==> src/rtl/signext_pkg.sv <==
// Shared widths, LEGv8 opcode constants and immediate-format enum for the sign-extender.
// Optional branch formats (CBNZ, B) are enabled by SIGNEXT_BRANCH_EN.
package signext_pkg;

  localparam int unsigned DATA_WIDTH = 32;
  localparam int unsigned OUT_WIDTH  = 64;

  localparam int unsigned OPC_D_W  = 11;
  localparam int unsigned OPC_CB_W = 8;
  localparam int unsigned OPC_B_W  = 6;

  localparam int unsigned IMM_D_W  = 9;
  localparam int unsigned IMM_CB_W = 19;
  localparam int unsigned IMM_B_W  = 26;

  localparam logic [OPC_D_W-1:0]  OP_LDUR = 11'b11111000010;
  localparam logic [OPC_D_W-1:0]  OP_STUR = 11'b11111000000;
  localparam logic [OPC_CB_W-1:0] OP_CBZ  = 8'b10110100;
  localparam logic [OPC_CB_W-1:0] OP_CBNZ = 8'b10110101;
  localparam logic [OPC_B_W-1:0]  OP_B    = 6'b000101;

  typedef enum logic [1:0] {
    FMT_NONE = 2'd0,
    FMT_D    = 2'd1,
    FMT_CB   = 2'd2,
    FMT_B    = 2'd3
  } imm_fmt_t;

endpackage : signext_pkg

==> src/rtl/signext_decode.sv <==
// Combinational LEGv8 immediate decode: instruction word -> format and sign-extended value.
// CBNZ and B are only recognised when SIGNEXT_BRANCH_EN is defined.
module signext_decode
  import signext_pkg::*;
(
  input  logic [DATA_WIDTH-1:0] a,
  output imm_fmt_t              fmt_c,
  output logic [OUT_WIDTH-1:0]  imm_c
);

  logic [OPC_D_W-1:0]  opc_d;
  logic [OPC_CB_W-1:0] opc_cb;
  logic [IMM_D_W-1:0]  imm_d;
  logic [IMM_CB_W-1:0] imm_cb;
  logic                unused_c;

  assign opc_d    = a[31:21];
  assign opc_cb   = a[31:24];
  assign imm_d    = a[20:12];
  assign imm_cb   = a[23:5];
  // Register-number field Rt never feeds an immediate.
  assign unused_c = ^a[4:0];

`ifdef SIGNEXT_BRANCH_EN
  logic [OPC_B_W-1:0] opc_b;
  logic [IMM_B_W-1:0] imm_b;

  assign opc_b = a[31:26];
  assign imm_b = a[25:0];
`endif

  // 11-bit D-type opcodes take priority over the 8-bit CB-type opcodes.
  always_comb begin
    fmt_c = FMT_NONE;
    imm_c = '0;
    if (opc_d == OP_LDUR || opc_d == OP_STUR) begin
      fmt_c = FMT_D;
      imm_c = {{(OUT_WIDTH-IMM_D_W){imm_d[IMM_D_W-1]}}, imm_d};
    end else if (opc_cb == OP_CBZ) begin
      fmt_c = FMT_CB;
      imm_c = {{(OUT_WIDTH-IMM_CB_W){imm_cb[IMM_CB_W-1]}}, imm_cb};
    end
`ifdef SIGNEXT_BRANCH_EN
    else if (opc_cb == OP_CBNZ) begin
      fmt_c = FMT_CB;
      imm_c = {{(OUT_WIDTH-IMM_CB_W){imm_cb[IMM_CB_W-1]}}, imm_cb};
    end else if (opc_b == OP_B) begin
      fmt_c = FMT_B;
      imm_c = {{(OUT_WIDTH-IMM_B_W){imm_b[IMM_B_W-1]}}, imm_b};
    end
`endif
  end

endmodule : signext_decode

==> src/rtl/signext_unit.sv <==
// Registered LEGv8 immediate sign-extender: one-cycle latency, no backpressure.
// Define SIGNEXT_BRANCH_EN to additionally support CBNZ and B.
module signext_unit
  import signext_pkg::*;
(
  input  logic                  clk,
  input  logic                  reset,
  input  logic                  in_valid,
  input  logic [DATA_WIDTH-1:0] a,
  output logic                  out_valid,
  output logic [OUT_WIDTH-1:0]  y,
  output logic                  known
);

  imm_fmt_t             fmt_c;
  logic [OUT_WIDTH-1:0] imm_c;

  logic                 valid_d, valid_q;
  logic [OUT_WIDTH-1:0] y_d, y_q;
  logic                 known_d, known_q;

  signext_decode u_decode (
    .a     (a),
    .fmt_c (fmt_c),
    .imm_c (imm_c)
  );

  // y/known only update on a valid word; otherwise they hold.
  always_comb begin
    valid_d = in_valid;
    y_d     = y_q;
    known_d = known_q;
    if (in_valid) begin
      y_d     = imm_c;
      known_d = (fmt_c != FMT_NONE);
    end
  end

  always_ff @(posedge clk or negedge reset) begin
    if (!reset) begin
      valid_q <= 1'b0;
      y_q     <= '0;
      known_q <= 1'b0;
    end else begin
      valid_q <= valid_d;
      y_q     <= y_d;
      known_q <= known_d;
    end
  end

  assign out_valid = valid_q;
  assign y         = y_q;
  assign known     = known_q;

endmodule : signext_unit

==> config.mk <==
export PLATFORM = asap7
export DESIGN_NAME = signext_unit
export DESIGN_NICKNAME = d
export VERILOG_FILES = /design/src/rtl/signext_pkg.sv /design/src/rtl/signext_decode.sv /design/src/rtl/signext_unit.sv
export SDC_FILE = /design/constraint.sdc
export NUM_CORES = 1
export LEC_CHECK = 0
export BUFFER_PORTS_ARGS = -buffer_cell BUFx3_ASAP7_75t_R
export CORE_MARGIN = 1
export CORE_UTILIZATION = 39
export CORNER = TC
export CTS_CLUSTER_SIZE = 40
export DETAILED_ROUTE_END_ITERATION = 12
export GPL_TIMING_DRIVEN = 0
export PLACE_DENSITY = 0.77
export SLEW_MARGIN = 10
export SYNTH_ARGS = -nofsm -noshare
export SYNTH_HDL_FRONTEND = slang
export SYNTH_SLANG_ARGS = --single-unit
==> constraint.sdc <==
# times in ps, capacitances in fF
create_clock -name clk -period 265 [get_ports clk]
set_input_delay 13.25 -clock clk [delete_from_list [all_inputs] [get_ports clk]]
set_output_delay 13.25 -clock clk [all_outputs]
set_load 1 [all_outputs]
==> key figures <==
Global route
  – Vias in the first global route: 1669
  – GR Overflow Total: 0
  – First-pass GRT wire length: 781 µm
  – GR Util All Layers: 0.0770
  – Largest net degree at the start of global routing: 48

Critical path
  – Worst R2R Setup Slack: 58 ps
  – Setup crit end kind: primary output
  – Worst r2r src: y[62]
  – CP Cell Sequence: INVx2 > BUFx2 > BUFx3
  – Family with the most delay on the worst path: buffers and inverters
  – Buf/Inv on CP: 3
  – Critical path's slowest cell: DFFASRHQNx1
  – Arrival time of the worst setup path: 239 ps
  – Worst Setup Path Type: flop to primary output
  – CP required: 252 ps
  – Worst setup SP type: flop
  – Reg2reg end: y[62]
  – Reg2Reg Depth: 2
  – CP Depth: 3
  – CP peak stage delay: 66 ps
  – Critical Path Fanout Max: 47

Clocking
  – Postcts setup bufs: 0
  – Cts bufs inserted: 3
  – CTS Root Cell: BUFx2
  – Worst-Skew Late Latency: 46 ps
  – # clock sinks: 21
  – Clock transition at path regs: 35 ps
  – CTS tree: built
  – H-tree Lvls: 1
  – Max Buffers Root-to-Sink: 2

Timing
  – RSZ-0062 raised after global routing: false
  – Worst hold slack: 1.52 ps
  – Setup Skew: 0 ps
  – Max_slew headroom: 0.587
  – Fin crit share: 0.951
  – Worst Tran Pin Value: 132 ps
  – Max Fclk: 3.97 GHz
  – Final hold vios: 0
  – Final setup fails: 0
  – PnR worst setup slack: 13.0 ps
  – Final Max Slew Viols: 0
  – Minimum clock period: 252 ps

Finish
  – Share of layout cells above drive strength 1: 0.723
  – Most frequent cells in the layout: BUFx3, BUFx2, INVx1
  – Final Instance Area: 31.1 µm²
  – Layout filler cell count: 258
  – Non-Filler Instances: 328
  – Final nets: 314
  – Area delta synth->final: 61.2%
  – Commonest non-fill, non-tap cell in the layout: BUFx3
  – Antenna fix cells: 0
  – Fin util: 0.662

Run
  – Maxcap violations: 0

Detailed routing
  – Post-route ant nets: 0
  – WL per Instance: 1.54 µm
  – Routed via count: 1737
  – Final WL: 505 µm
  – Drt via density: 5.30
  – Final routed DRC violation total: 0
  – First-pass DRT Iterations: 2
  – 1st-iter DRT viols: 31

Floorplanning
  – Die span in y: 9.04 µm
  – FP Rows: 25
  – Core area: 47.0 µm²
  – I/O pin count: 101
  – Die area: 81.7 µm²
  – Starting Density: 0.411
  – Die width: 9.04 µm

Synth
  – Syn Area/Cell: 0.131 µm²
  – Post-synthesis register bit count: 21
  – Leading area contributor after synthesis: DFFASRHQNx1
  – Synth Warn #: 1
  – Ys async rst share: 1.00
  – Register area share after synthesis: 0.412
  – Cell Area, Synth: 19.3 µm²
  – Yosys cell types: 19
  – Yosys top cell area share: 0.412
  – Top_reg_cell synth: DFFASRHQNx1
  – Synth area leaders: DFFASRHQNx1, BUFx2, AO221x2
  – Cells after synthesis: 147

Place
  – DP Area: 30.0 µm²
  – Port Buffers: 95
  – # placed instances: 312
  – Dpl ws: -15.5 ps
  – DP HPWL: 394 µm
  – Routability congestion estimate: 0.497

Power and ir drop
  – Static Leak: 0.0346 µW
  – Worst vdd ir: 0.00152 V
  – Pwr dens: 4120 nW/µm²

Run status
  – Status: finished, final reports clean

Min path
  – Tightest Hold Check Type: primary input to asynchronous set/reset pin
-- timing repair --
action / in CTS / in global routing
hold buffers: 12 / 0
setup endpoints to repair: 47 / 0
resized for setup: 1 / 0
hold endpoints to repair: 29 / 0
-- routing by layer --
layer	global-route usage	routed length [µm]	up-vias	part of all wire
M1	-	-	685	-
M2	0.166	165	863	0.33
M3	0.137	208	158	0.41
M4	0.0526	106	31	0.21
M5	0.0251	23	0	0.046
M6	0	0	0	0
M7	0	0	-	0
-- cells by family (layout without fill, tap and decap cells) --
kind of cell | Yosys count | count (layout) | synth area share
other cells | 1 | 21 | 0.00226
flops | 21 | 21 | 0.412
simple gates | 27 | 27 | 0.155
buf+inv | 76 | 187 | 0.259
compound gates | 22 | 22 | 0.171
-- stage by stage --
stage,setup TNS [ps],total power [µW]
6_report,0,128
5_1_grt,0,132
4_1_cts,0,128
3_5_place_dp,-15.5,83.9
3_3_place_gp,-11.1,83.7
2_1_floorplan,0,67.7
-- state kept, by name (all words and copies together), names as in the netlist --
| register | cells |
|---|---|
| out_valid | 1 |
| known | 1 |
| y | 19 |
-- how the worst max path moves through the flow --
stage	start	to	slack, ps
3_5_place_dp	y[62]	y[62]	-15
4_1_cts	y[62]	y[35]	12
3_3_place_gp	y[62]	y[62]	-11
5_1_grt	y[62]	y[46]	2
6_report	y[62]	y[39]	13
2_1_floorplan	y[62]	y[62]	4
-- Yosys cell counts (2+ instances only) --
master,instances
BUFx6f,2
INVx2,2
INVx1,23
AND2x2,14
AND4x1,8
AO21x1,2
AO221x2,17
DFFASRHQNx1,21
BUFx2,48
-- worst min-delay path: stages --
cell,delay [ps]
BUFx2,14
BUFx3,15
BUFx2,46
-- final cells by class --
cell class / instances / area [µm²] / area share
plain buffers: 51 / 3.88 / 0.125
clock buffers: 4 / 0.292 / 0.00936
inverters: 25 / 1.14 / 0.0365
multi-input cells: 49 / 6.31 / 0.203
flip-flops and latches: 21 / 7.96 / 0.256
well taps: 50 / 1.46 / 0.0468
tie cells: 21 / 0.919 / 0.0295
repair buffers: 107 / 9.19 / 0.295
-- power by group --
group          switching, µW  internal (µW)
Clock                   27.8           15.5
Combinational           14.8           17.4
Sequential             0.239           52.8
Total                   42.8           85.6
Power figures use the tool's default switching activity.
